File: src/rtl/twos_to_signmag.sv
// ----------------------------------------------------------------------------
// twos_to_signmag
//   Serial two's-complement to sign-magnitude converter. An operand is
//   captured in IDLE, walked LSB first through a shift register for WIDTH
//   cycles (copy bits for positives, serial negation for negatives), then
//   held in DONE until the consumer takes it.
//
//   Optional feature: define TWOS_TO_SIGNMAG_SAT_EN to saturate the
//   most-negative operand to -(2^(WIDTH-1)-1) instead of raw truncation.
//
// Ports
//   CLK        rising-edge clock
//   RESET      synchronous active-low reset
//   DATA_IN    two's-complement operand
//   IN_VALID   DATA_IN valid (sampled only in IDLE)
//   IN_READY   block can accept an operand (IDLE)
//   DATA_OUT   sign-magnitude result {sign, magnitude[WIDTH-2:0]}
//   OVF        operand was the most-negative value
//   OUT_VALID  DATA_OUT / OVF valid
//   OUT_READY  consumer accepts the result
// ----------------------------------------------------------------------------
module twos_to_signmag #(
   parameter int WIDTH = 8
) (
   input  logic             CLK,
   input  logic             RESET,
   input  logic [WIDTH-1:0] DATA_IN,
   input  logic             IN_VALID,
   output logic             IN_READY,
   output logic [WIDTH-1:0] DATA_OUT,
   output logic             OVF,
   output logic             OUT_VALID,
   input  logic             OUT_READY
);

   localparam int CW = (WIDTH > 2) ? $clog2(WIDTH) : 1;
   localparam logic [WIDTH-1:0] MOST_NEG = {1'b1, {(WIDTH-1){1'b0}}};

   typedef enum logic [1:0] {IDLE, SHIFT, DONE} state_t;

   state_t           state, state_nxt;
   logic [WIDTH-1:0] sh;        // operand bits out at [0], result bits in at MSB
   logic             sign;
   logic             seen_one;
   logic [CW-1:0]    cnt;

   logic             last;
   logic             in_bit;
   logic             obit;
   logic             ovf_nxt;
   logic [WIDTH-1:0] dout_nxt;

   assign last   = (cnt == CW'(WIDTH-1));
   assign in_bit = sh[0];
   // Serial negation: pass bits up to and including the first 1, invert the rest.
   assign obit   = sign ? (in_bit ^ seen_one) : in_bit;

   // After WIDTH shifts sh holds |operand| as a WIDTH-bit value. Only the
   // most-negative operand maps back onto MOST_NEG, i.e. a zero magnitude
   // field with the sign set.
   assign ovf_nxt = sign && (sh == MOST_NEG);

`ifdef TWOS_TO_SIGNMAG_SAT_EN
   assign dout_nxt = ovf_nxt ? {WIDTH{1'b1}} : {sign, sh[WIDTH-2:0]};
`else
   assign dout_nxt = {sign, sh[WIDTH-2:0]};
`endif

   assign IN_READY = (state == IDLE);

   always_comb begin
      state_nxt = state;
      case (state)
         IDLE:    if (IN_VALID)               state_nxt = SHIFT;
         SHIFT:   if (last)                   state_nxt = DONE;
         DONE:    if (OUT_VALID && OUT_READY) state_nxt = IDLE;
         default:                             state_nxt = IDLE;
      endcase
   end

   always_ff @(posedge CLK) begin
      if (!RESET) begin
         state     <= IDLE;
         sh        <= '0;
         sign      <= 1'b0;
         seen_one  <= 1'b0;
         cnt       <= '0;
         DATA_OUT  <= '0;
         OVF       <= 1'b0;
         OUT_VALID <= 1'b0;
      end else begin
         state <= state_nxt;
         case (state)
            IDLE: begin
               if (IN_VALID) begin
                  sh       <= DATA_IN;
                  sign     <= DATA_IN[WIDTH-1];
                  seen_one <= 1'b0;
                  cnt      <= '0;
               end
            end
            SHIFT: begin
               sh       <= {obit, sh[WIDTH-1:1]};
               seen_one <= seen_one | in_bit;
               cnt      <= last ? '0 : cnt + 1'b1;
            end
            DONE: begin
               // First DONE cycle finalizes the result; it then stays put
               // until the consumer accepts it.
               if (!OUT_VALID) begin
                  DATA_OUT  <= dout_nxt;
                  OVF       <= ovf_nxt;
                  OUT_VALID <= 1'b1;
               end else if (OUT_READY) begin
                  OUT_VALID <= 1'b0;
               end
            end
            default: ;
         endcase
      end
   end

endmodule

File: config.mk
export PLATFORM = ihp-sg13g2
export DESIGN_NAME = twos_to_signmag
export DESIGN_NICKNAME = d
export VERILOG_FILES = /design/src/rtl/twos_to_signmag.sv
export SDC_FILE = /design/constraint.sdc
export NUM_CORES = 1
export LEC_CHECK = 0
export BUFFER_PORTS_ARGS = -buffer_cell sg13g2_buf_2
export CAP_MARGIN = 10
export CORE_ASPECT_RATIO = 1.5
export CORE_MARGIN = 25
export CORE_UTILIZATION = 36
export DETAILED_ROUTE_END_ITERATION = 10
export MAX_ROUTING_LAYER = Metal4
export PLACE_DENSITY = 0.56
export SYNTH_ARGS = -nofsm -noshare
export SYNTH_HDL_FRONTEND = slang
export SYNTH_SLANG_ARGS = --single-unit
File: constraint.sdc
create_clock -name CLK -period 1.3 [get_ports CLK]
set_clock_uncertainty 0.2 [all_clocks]
set_input_delay 0.26 -clock CLK [delete_from_list [all_inputs] [get_ports CLK]]
set_output_delay 0.26 -clock CLK [all_outputs]
set_load 0.02 [all_outputs]
## After elaboration in Yosys (flattened, before gate mapping)

Index checks and enable logic that the tools add are counted.

| word-level totals | value |
|---|---|
| word-level logic and storage cells | 41 |
| bits in registers | 25 |
| output and inout bits | 11 |

| operators by class | value |
|---|---|
| multiplexer cells | 14 |
| bitwise operators | 3 |
| add/sub/neg operators | 1 |
| reduce and logical (&&, ||, !) cells | 8 |
| equality and inequality tests | 7 |

Operator list:

| operator | count |
|---|---|
| one-hot mux 8 bit (2 select lines) | 1 |
| equality test 8 bit, second input constant | 1 |
| 2-to-1 mux 8 bit | 1 |
| 2-to-1 mux 2 bit | 3 |
| 2-to-1 mux 3 bit | 2 |
| inequality test 2 bit, second input constant | 3 |
| one-hot mux 2 bit (3 select lines) | 1 |
| one-hot mux 3 bit (2 select lines) | 1 |
| AND reduction 2 bit | 3 |
| 2-to-1 mux 1 bit | 4 |
| adder 3 x 1 -> 3 bit, second input constant | 1 |
| equality test 3 bit, second input constant | 1 |
| AND reduction 3 bit | 1 |
| equality test 2 x 1 -> 1 bit, second input constant | 1 |
| equality test 2 bit, second input constant | 1 |
| logical AND 1 bit | 2 |
| zero test 2 bit | 1 |
| one-hot mux 1 bit (2 select lines) | 1 |
| nonzero test 2 bit | 1 |
| NOT 1 bit | 1 |
| bitwise OR 1 bit | 1 |
| bitwise XOR 1 bit | 1 |

## Longest topological paths before layout

Gate-level depths: netlist of run 1.

| logic depth | value |
|---|---|
| depth after elaboration | 3 |
| gate-level depth with buffers | 6 |

## Worst setup path before layout of run 1

OpenSTA, ideal clock, no wires.

| timing path | value |
|---|---|
| path type | register to register |
| from | register state[0] |
| to | register cnt[2] |
| clock period less this slack | 980 ps |
| cell stages (with the launch flop) | 5 |
| path buffers | 1 |
| setup slack | 320 ps |
| data arrival time | 656 ps |
| cells stage by stage | dfrbpq_1 buf_8 nor2b_2 nand4_1 a21oi_1 |

| between the ends | value |
|---|---|
| longest elaborated chain between the ends | 3 |
| elaborated cells between the ends (all ways) | 6 |

Ends and longest elaborated chain:

| item | line | source |
|---|---|---|
| start: declaration | 41 | `state_t state, state_nxt;` |
| start signal: assignment | 92 | `state <= state_nxt;` |
| equality test 2 x 1 -> 1 bit or zero test 2 bit (tied branches) | 93 | `case (state)` |
| nonzero test 2 bit (no line) or inequality test 2 bit (tied branches) | -- |  |
| AND reduction 2 bit (no line) | -- |  |
| end signal: assignment | 105 | `cnt <= last ? '0 : cnt + 1'b1;` |
| end: declaration | 45 | `logic [CW-1:0] cnt;` |

Several ways; a longest one is shown, not always the timed one.
A chain may end at the register's enable or synchronous reset.

## Worst setup path after layout of run 1

| timing path | value |
|---|---|
| from | register state[1] |
| to | register DATA_OUT[0] |

| between the ends | value |
|---|---|
| longest elaborated chain between the ends | 2 |

Ends and longest elaborated chain:

| item | line | source |
|---|---|---|
| equality test 2 bit | 93 |  |
| AND reduction 2 bit (no line) | -- |  |
| end signal: assignment | 111 | `DATA_OUT <= dout_nxt;` |
| end: declaration | 30 | `output logic [WIDTH-1:0] DATA_OUT,` |

Every way passes these cells.

==> results of run 1 <==
[area by class of cell]
cell class | instances | share of cell area (%)
inverter | 4 | 0.8097
multi-input combinational | 98 | 33.33
timing repair buffer | 32 | 10.19
tie | 25 | 6.748
clock buffer | 5 | 2.699
sequential | 25 | 45.61
clock inverter | 3 | 0.6073
[report_power, final]
| group | internal (µW) | switching [µW] | total [µW] |
|---|---|---|---|
| Combinational | 39.4 | 56.9 | 96.3 |
| Sequential | 1070 | 22.2 | 1090 |
| Clock | 149 | 174 | 324 |
[critical path, delay by kind of cell, from the launching register on]
| kind | cells | cell delay [ps] |
|---|---|---|
| simple gates | 3 | 360 |
| flops | 1 | 290 |
| buf+inv | 1 | 120 |
| compound gates | 1 | 70 |
[registers in the layout, summed over array words and instances, names as in the netlist]
register and flops:
DATA_OUT 8, sh 8, OUT_VALID 1, cnt 3, OVF 1, sign 1, state 2, seen_one 1
[through the flow]
stage	cell area (µm²)	hold WS, ps	util, %
after floorplan	2415	88.58	-
after global placement	2598	94.14	43.07
after detailed placement	2598	97.56	43.07
after CTS	2687	19.35	44.54
after global routing	2689	19.14	44.57
final	2689	25.89	44.57
[cells in the mapped netlist (all sizes together)]
cell     n  area share (%)
nand4    3             1.5
or2      1            0.40
o21ai   21             8.5
a21oi   29              12
and3     1            0.57
nor2b    1            0.57
nor2    10             3.6
inv      4            0.97
or4      1            0.65
dfrbpq  25              55
a22oi    2            0.97
nand2   18             5.8
nor3     1            0.40
nand2b   6             2.9
xor2     1            0.65
a221oi   1            0.65
a21o     2             1.1
buf      7             4.0
tiehi    1            0.32
[routing by layer]
metal,up-vias,GRT usage [%]
Metal3,31,5.096
Metal5,-,-
Metal1,577,-
Metal4,0,0
Metal2,446,10.67
[path summary, 6_finish.rpt]
| path | from | to | slack, ps |
|---|---|---|---|
| setup / recovery | state[1] | DATA_OUT[0] | 120 |
| hold / removal | DATA_IN[0] | sh[0] | 30 |
| setup reg to reg | state[1] | DATA_OUT[0] | 120 |
| hold reg to reg | OVF | OVF | 110 |
[logic make-up (layout without fill, tap and decap cells)]
logic type,Yosys count,after routing
other,1,25
DFF,25,25
buffers and inverters,11,44
xor gates and xnor gates,1,1
and+or+nand+nor,42,42
AOI/OAI and AO/OA,55,55
==> key figures, run 1 <==
Run status
  • Run status: complete, no violations

Min path
  • Hold depth: 3
  • Worst Hold Class: input pin to flip-flop

Floorplanning
  • Num rows: 25
  • Initial Util: about 37%
  • Die Ht: 146.6 µm
  • Die width: ~110 µm
  • Ports: 23
  • Tap cells: 0
  • Core footprint: approximately 0.006 mm²
  • DIE AREA: 0.01678 mm²

Yosys
  • Distinct cells, synth: 23
  • Seq/Total Area, Yosys: between 50% and 60%
  • XOR/XNOR Fraction of Synth Area: 0.6478%
  • Synth Instances: roughly 140
  • Largest family of logic cells by synthesized area: compound AO/OA/AOI/OAI gates
  • Avg Cell Area, Syn: 16.60 µm²
  • Synthesized area: around 0.0022 mm²
  • Compound-Gate Fraction of Synth Area: 22.99%
  • Simple-gate share of the synthesized area: between 10% and 20%
  • Mux contribution to synthesized area: 0%
  • Synth warn: 1
  • Seq cells post-synth: 25

Layout
  • Commonest non-fill, non-tap cell in the layout: a21oi_1
  • N_diodes: 0
  • Fillers: 377
  • Fin cells: 192
  • Synthesis-to-finish area growth: 20.00%
  • Reg area: ~0.0012 mm²
  • Layout Nets: between 200 and 250
  • Most frequent cells in the layout: a21oi_1, tiehi, dfrbpq_1
  • Multi-input gate area: approximately 900 µm²
  • Share of post-route cells with drive strength above 1: about 18%

Power
  • Peak VDD IR: roughly 4.1 mV
  • Total Power: ~1500 µW
  • PwrDens: approximately 560 mW/mm²
  • Static leakage: 0.2177 µW

Job
  • Max_cap viols: 0

Routing
  • Metal3 WL: 1568 µm
  • WL Metal2: roughly 2500 µm
  • Vias/cell: between 5 and 6
  • Routed wl Metal4: approximately 190 µm
  • Uppermost routed layer: Metal4
  • DRC Markers: 0
  • Post-DRT Antenna Nets: 0
  • Initial DRC count: slightly below 100
  • DRT Wirelength: approximately 4200 µm
  • DR WL/cell: 21.98 µm
  • DRT Pass-1 Iters: 4
  • DR vias: between 1000 and 1500

CTS
  • Worst-path clk slew: about 50 ps
  • Clk sinks: 25
  • # H-tree levels: 2
  • Clk Latency, worst-skew pair: about 190 ps
  • Hold buffers post-CTS: 0
  • CTS tree: built
  • Clock Path Buffers: 2
  • CTS buffer count: 5
  • Post_cts resized: 0
  • CTS root buf: buf_4
  • Post-CTS setup buffers: 0

Critical path
  • Max stage delay cell, worst path: dfrbpq_1
  • CP Data Required Time: 1170 ps
  • Endpoint class of the critical path: flip-flop
  • Startpoint Class: flip-flop
  • Slowest cell delay on critical path: ~290 ps
  • Critical path class: flip-flop to flip-flop
  • Data arrival, critical path: about 1100 ps
  • Worst path cell trace: nand2b_2, nor2_2, buf_1, nand2_1, a21oi_1
  • CP Max Fanout: 8
  • Worst R2R Path Depth: 5

STA
  • FMAX: ~850 MHz
  • Period utilization: 90.94%
  • Rel. slew slack: between 90 and 100%
  • RSZ-0062 raised after global routing: no
  • Finish-stage setup viols: 0
  • Fin. max-slew vios: 0
  • Max-fanout violation count: 0
  • Slack of the critical path: roughly 120 ps
  • Final Hold Vio Count: 0
  • Setup TNS: 0 ps
  • Final min period: 1182 ps
  • Worst-margin pin slew: approximately 200 ps

GRT
  • Gr ovfl total: 0
  • Number of global-route vias before repair: between 1000 and 1500
  • Largest net degree at the start of global routing: 9
  • First-pass GRT wire length: between 6000 and 7000 µm
  • Tot GR Track Use: 5.244%
  • Initial antenna violation count: 0

Placed design
  • Dpl ws: approximately 140 ps
  • IO Port Bufs: 22
  • Gpl congestion: between 0.5 and 0.6
  • Inst Count DP: between 150 and 200
  • Hpwl dp: around 3300 µm
Power figures use the tool's default switching activity.
==> run 2, diff against run 1 <==
--- a/config.mk
+++ b/config.mk
@@ -12,2 +12,3 @@
 export CORE_UTILIZATION = 36
+export CTS_BUF_LIST = sg13g2_buf_8
 export DETAILED_ROUTE_END_ITERATION = 10
==> constraint.sdc (replaced) <==
create_clock -name CLK -period 1.29 [get_ports CLK]
set_clock_uncertainty 0.2 [all_clocks]
set_input_delay 0.258 -clock CLK [delete_from_list [all_inputs] [get_ports CLK]]
set_output_delay 0.258 -clock CLK [all_outputs]
set_load 0.1 [all_outputs]
==> key figures, run 2 (synthesis gave the netlist of run 1 again) <==
CTS
  • Clk Latency, worst-skew pair: 140 ps (-50 ps)
  • Post-CTS setup buffers: 0 (unchanged)
  • CTS tree: built
  • Clk sinks: 25 (unchanged)
  • # H-tree levels: 2 (unchanged)
  • Hold buffers post-CTS: 0 (unchanged)
  • Post_cts resized: 0 (unchanged)
  • Worst-path clk slew: 30 ps (-20 ps)
  • Clock Path Buffers: 2 (unchanged)
  • CTS buffer count: 5 (unchanged)
  • CTS root buf: buf_8

Layout
  • Final instance area: 0.002751 mm² (+2.3%)
  • Commonest non-fill, non-tap cell in the layout: a21oi_1
  • Share of post-route cells with drive strength above 1: 17.53% (-0.18 points)
  • Largest regs: DATA_OUT: 8 flops, sh: 8 flops, cnt: 3 flops
  • Synthesis-to-finish area growth: 22.75%
  • Layout Nets: 205 (+0.99%)
  • N_diodes: 0 (unchanged)
  • Fillers: 367 (-2.7%)
  • Most frequent cells in the layout: a21oi_1, dfrbpq_1, tiehi

Critical path
  • Startpoint Class: flip-flop
  • CP Data Required Time: 830 ps (-340 ps)
  • Endpoint class of the critical path: output pin
  • Data arrival, critical path: 770 ps (-280 ps)
  • CP Max Fanout: 7 (-1)
  • Critical path class: flip-flop to output pin

STA
  • RSZ-0062 raised after global routing: no
  • Fin Hold WS: 78.03 ps (+52.14 ps)
  • Period utilization: a little over nine tenths
  • Rel. slew slack: 91.30% (-0.77 points)
  • Fin. max-slew vios: 0 (unchanged)
  • Final Hold Vio Count: 0 (unchanged)
  • FMAX: slightly above 800 MHz
  • Setup TNS: 0 ps (unchanged)
  • Worst-margin pin slew: 218.0 ps (+19.19 ps)
  • Max-fanout violation count: 0 (unchanged)
  • Final min period: ~1200 ps
  • Finish-stage setup viols: 0 (unchanged)

Placed design
  • Placed instance area: 0.002616 mm² (+0.70%)
  • IO Port Bufs: 22 (unchanged)
  • Gpl congestion: 0.5687 (+1.4%)
  • Hpwl dp: 3213 µm (-1.2%)

Routing
  • DR WL/cell: 20.42 µm (-7.1%)
  • Post-DRT Antenna Nets: 0 (unchanged)
  • DRC Markers: 0 (unchanged)
  • Routed wl Metal4: 42 µm (-78%)
  • Initial DRC count: 80 (-18%)
  • DRT Wirelength: 3961 µm (-6.1%)
  • DR vias: 1038 (-1.5%)
  • Metal3 WL: 1592 µm (+1.5%)
  • WL Metal2: 2326 µm (-5.5%)
  • DRT Pass-1 Iters: 4 (unchanged)
  • Vias/cell: 5.351 (-2.5%)

Floorplanning
  • Num rows: 25 (unchanged)
  • Initial Util: 37.14% (unchanged)
  • Die width: 114.4 µm (unchanged)
  • Die Ht: 146.6 µm (unchanged)
  • DIE AREA: 0.01678 mm² (unchanged)
  • Core footprint: 0.006033 mm² (unchanged)
  • Ports: 23 (unchanged)
  • Tap cells: 0 (unchanged)

GRT
  • Gr ovfl total: 0 (unchanged)
  • Tot GR Track Use: 4.895% (-0.35 points)
  • Largest net degree at the start of global routing: 9 (unchanged)
  • First-pass GRT wire length: 6458 µm (-5.8%)
  • Initial antenna violation count: 0 (unchanged)
  • Number of global-route vias before repair: 1063 (-0.84%)

Run status
  • Run status: complete, no violations

Power
  • Peak VDD IR: 5.651 mV (+37%)
  • PwrDens: 618.2 mW/mm² (+9.8%)
  • Static leakage: 0.2169 µW (-0.34%)

Job
  • Max_cap viols: 0 (unchanged)

Min path
  • Worst Hold Class: input pin to flip-flop
[run 2: area by class of cell]
| type | instances | area [µm²] | area share (%) |
|---|---|---|---|
| Sequential cell | 25 | 1225 | 44.53 |
| Multi-Input combinational cell | 98 | 899.9 | 32.72 |
| Timing Repair Buffer | 34 | 288.5 | 10.49 |
| Tie cell | 25 | 181.4 | 6.596 |
| Clock buffer | 5 | 117.9 | 4.288 |
| Inverter | 4 | 21.77 | 0.7916 |
| Clock inverter | 3 | 16.33 | 0.5937 |
[run 2: power by group]
group	switching [µW]	internal, µW	total [µW]
clock	197	293	490
sequential	20.1	1080	1100
combinational	64.6	41.0	106
total	282	1420	1700
[run 2: routing by layer]
layer	share of wire [%]	up-vias	global-route usage, %
Metal1	-	580	-
Metal2	59	446	9.676
Metal3	40	12	4.986
Metal4	1.1	0	0
Metal5	0	-	-
[run 2: worst paths after layout]
path                            endpoint  cells after the start        from  slack (ps)
worst max-delay path            IN_READY                      3    state[0]          60
worst min-delay path               sh[2]                      3  DATA_IN[2]          80
worst max register to register     sh[0]                      5    state[0]         140
worst min register to register       OVF                      2         OVF         100
[run 2: critical path: stages, from the launching register on]
cell      delay, ps
dfrbpq_1        200
buf_1           140
nor2_2           60
buf_2           220
[run 2: through the flow]
stage          util [%]  std cells  worst slack (ps)  power [µW]
4_1_cts           45.59        194             56.46        1711
5_1_grt           45.59        194             21.25        1764
3_3_place_gp      43.37        186             155.8        1218
6_report          45.59        194             64.78        1700
3_5_place_dp      43.37        186             155.6        1219
2_1_floorplan         -        159             82.37        1185
==> run 3, diff against run 2 <==
Settings changed: CTS_CLUSTER_DIAMETER set to 80, MAX_ROUTING_LAYER Metal4 to unset.
==> key figures, run 3 (synthesis gave the netlist of run 1 again) <==
Power
  • Static leakage: 0.2169 µW (unchanged)
  • Sw Ratio: 16.64% (+0.078 points)
  • Total Power: 1702 µW (about the same)
  • Sequential power share: 64.9% (about the same)
  • Comb power frac: 6.2% (about the same)
  • Internal Power: 1419 µW (about the same)
  • PwrDens: 618.8 mW/mm² (about the same)
  • Net Sw Power: 283.2 µW (+0.56%)
  • Clk pwr share: 28.9% (about the same)
  • Peak VDD IR: 5.676 mV (+0.43%)

STA
  • Final Hold Vio Count: 0 (unchanged)
  • RSZ-0062 raised after global routing: no
  • Rel. slew slack: 91.34% (about the same)
  • Period utilization: 94.99% (about the same)
  • Worst-margin pin slew: 217.3 ps (-0.7594 ps)
  • FMAX: 816.1 MHz (about the same)
  • Fin Hold WS: 76.54 ps (-1.498 ps)
  • Slack of the critical path: 64.63 ps (-0.1566 ps)
  • Final min period: 1225 ps (+0.1566 ps)
  • Fin. max-slew vios: 0 (unchanged)
  • Finish-stage setup viols: 0 (unchanged)
  • Setup TNS: 0 ps (unchanged)
  • Max-fanout violation count: 0 (unchanged)

Critical path
  • CP Max Fanout: 7 (unchanged)
  • Data arrival, critical path: 770 ps (about the same)
  • Critical path class: flip-flop to output pin
  • Startpoint Class: flip-flop
  • Endpoint class of the critical path: output pin
  • CP Data Required Time: 830 ps (about the same)

Placed design
  • Gpl congestion: 0.4647 (-18%)
  • Dpl ws: 155.6 ps (unchanged)
  • Inst Count DP: 186 (unchanged)
  • Hpwl dp: 3213 µm (unchanged)
  • IO Port Bufs: 22 (unchanged)

Routing
  • DRC Markers: 0 (unchanged)
  • Metal3 WL: 1613 µm (+1.3%)
  • DR vias: 1035 (-0.29%)
  • Routed wl Metal4: 35 µm (-17%)
  • WL Metal2: 2340 µm (+0.60%)
  • Vias/cell: 5.335 (-0.29%)
  • Post-DRT Antenna Nets: 0 (unchanged)
  • Initial DRC count: 76 (-5.0%)
  • DR WL/cell: 20.56 µm (+0.71%)
  • DRT Pass-1 Iters: 4 (unchanged)
  • DRT Wirelength: 3989 µm (+0.71%)

CTS
  • Hold buffers post-CTS: 0 (unchanged)
  • CTS buffer count: 5 (unchanged)
  • Clk sinks: 25 (unchanged)
  • Post-CTS setup buffers: 0 (unchanged)
  • Post_cts resized: 0 (unchanged)
  • Worst-path clk slew: 30 ps (about the same)
  • Clock Path Buffers: 2 (unchanged)
  • # H-tree levels: 2 (unchanged)
  • CTS tree: built
  • Clk Latency, worst-skew pair: 140 ps (about the same)
  • CTS root buf: buf_8

Floorplanning
  • Num rows: 25 (unchanged)
  • Die width: 114.4 µm (unchanged)
  • Core footprint: 0.006033 mm² (unchanged)
  • Ports: 23 (unchanged)
  • Initial Util: 37.14% (unchanged)
  • Tap cells: 0 (unchanged)
  • Die Ht: 146.6 µm (unchanged)
  • DIE AREA: 0.01678 mm² (unchanged)

Layout
  • Most frequent cells in the layout: a21oi_1, dfrbpq_1, tiehi
  • Largest regs: DATA_OUT: 8 flops, sh: 8 flops, cnt: 3 flops
  • N_diodes: 0 (unchanged)
  • Commonest non-fill, non-tap cell in the layout: a21oi_1
  • Fillers: 367 (unchanged)
  • Layout Nets: 205 (unchanged)
  • Fin cells: 194 (unchanged)
  • Synthesis-to-finish area growth: 22.75% (unchanged)
  • Share of post-route cells with drive strength above 1: 17.53% (unchanged)

GRT
  • Gr ovfl total: 0 (unchanged)
  • Tot GR Track Use: 3.556% (-1.3 points)
  • First-pass GRT wire length: 6436 µm (-0.34%)
  • Number of global-route vias before repair: 1044 (-1.8%)
  • Largest net degree at the start of global routing: 9 (unchanged)
  • Initial antenna violation count: 0 (unchanged)

Min path
  • Worst Hold Class: input pin to flip-flop

Run status
  • Run status: complete, no violations

Job
  • Max_cap viols: 0 (unchanged)
-- run 3: power by group through the flow --
stage	registers, µW	logic (µW)	clock network, µW
6_report	1100	106	492
5_1_grt	1110	121	536
4_1_cts	1100	105	501
3_5_place_dp	1110	105	0
3_3_place_gp	1110	104	0
2_1_floorplan	1110	77.8	0
-- run 3: area by class of cell --
class / instances / area (µm²) / share of cell area (%)
sequential: 25 / 1225 / 44.53
multi-input combinational: 98 / 899.9 / 32.72
timing repair buffer: 34 / 288.5 / 10.49
tie: 25 / 181.4 / 6.596
clock buffer: 5 / 117.9 / 4.288
inverter: 4 / 21.77 / 0.7916
clock inverter: 3 / 16.33 / 0.5937
-- run 3: per-layer routing --
layer,vias up,part of all wire [%],GRT usage [%]
Metal2,443,59,9.703
Metal1,580,-,-
Metal4,0,0.88,0
Metal3,12,40,4.986
Metal5,-,0,0
-- run 3: final timing paths --
check	startpoint	cells past startpoint	to	slack (ps)
setup / recovery	state[0]	3	IN_READY	60
hold / removal	DATA_IN[2]	3	sh[2]	80
setup reg to reg	state[0]	5	sh[0]	130
hold reg to reg	OVF	2	OVF	100
-- run 3: worst max-delay path, stage by stage (launching register included) --
cell and delay, ps:
dfrbpq_1 200, buf_1 140, nor2_2 60, buf_2 220
-- run 3: stage by stage --
stage	util, %	cell area [µm²]
final	45.59	2751
after global routing	45.59	2751
after CTS	45.59	2751
after detailed placement	43.37	2616
after global placement	43.37	2616
after floorplan	-	2419
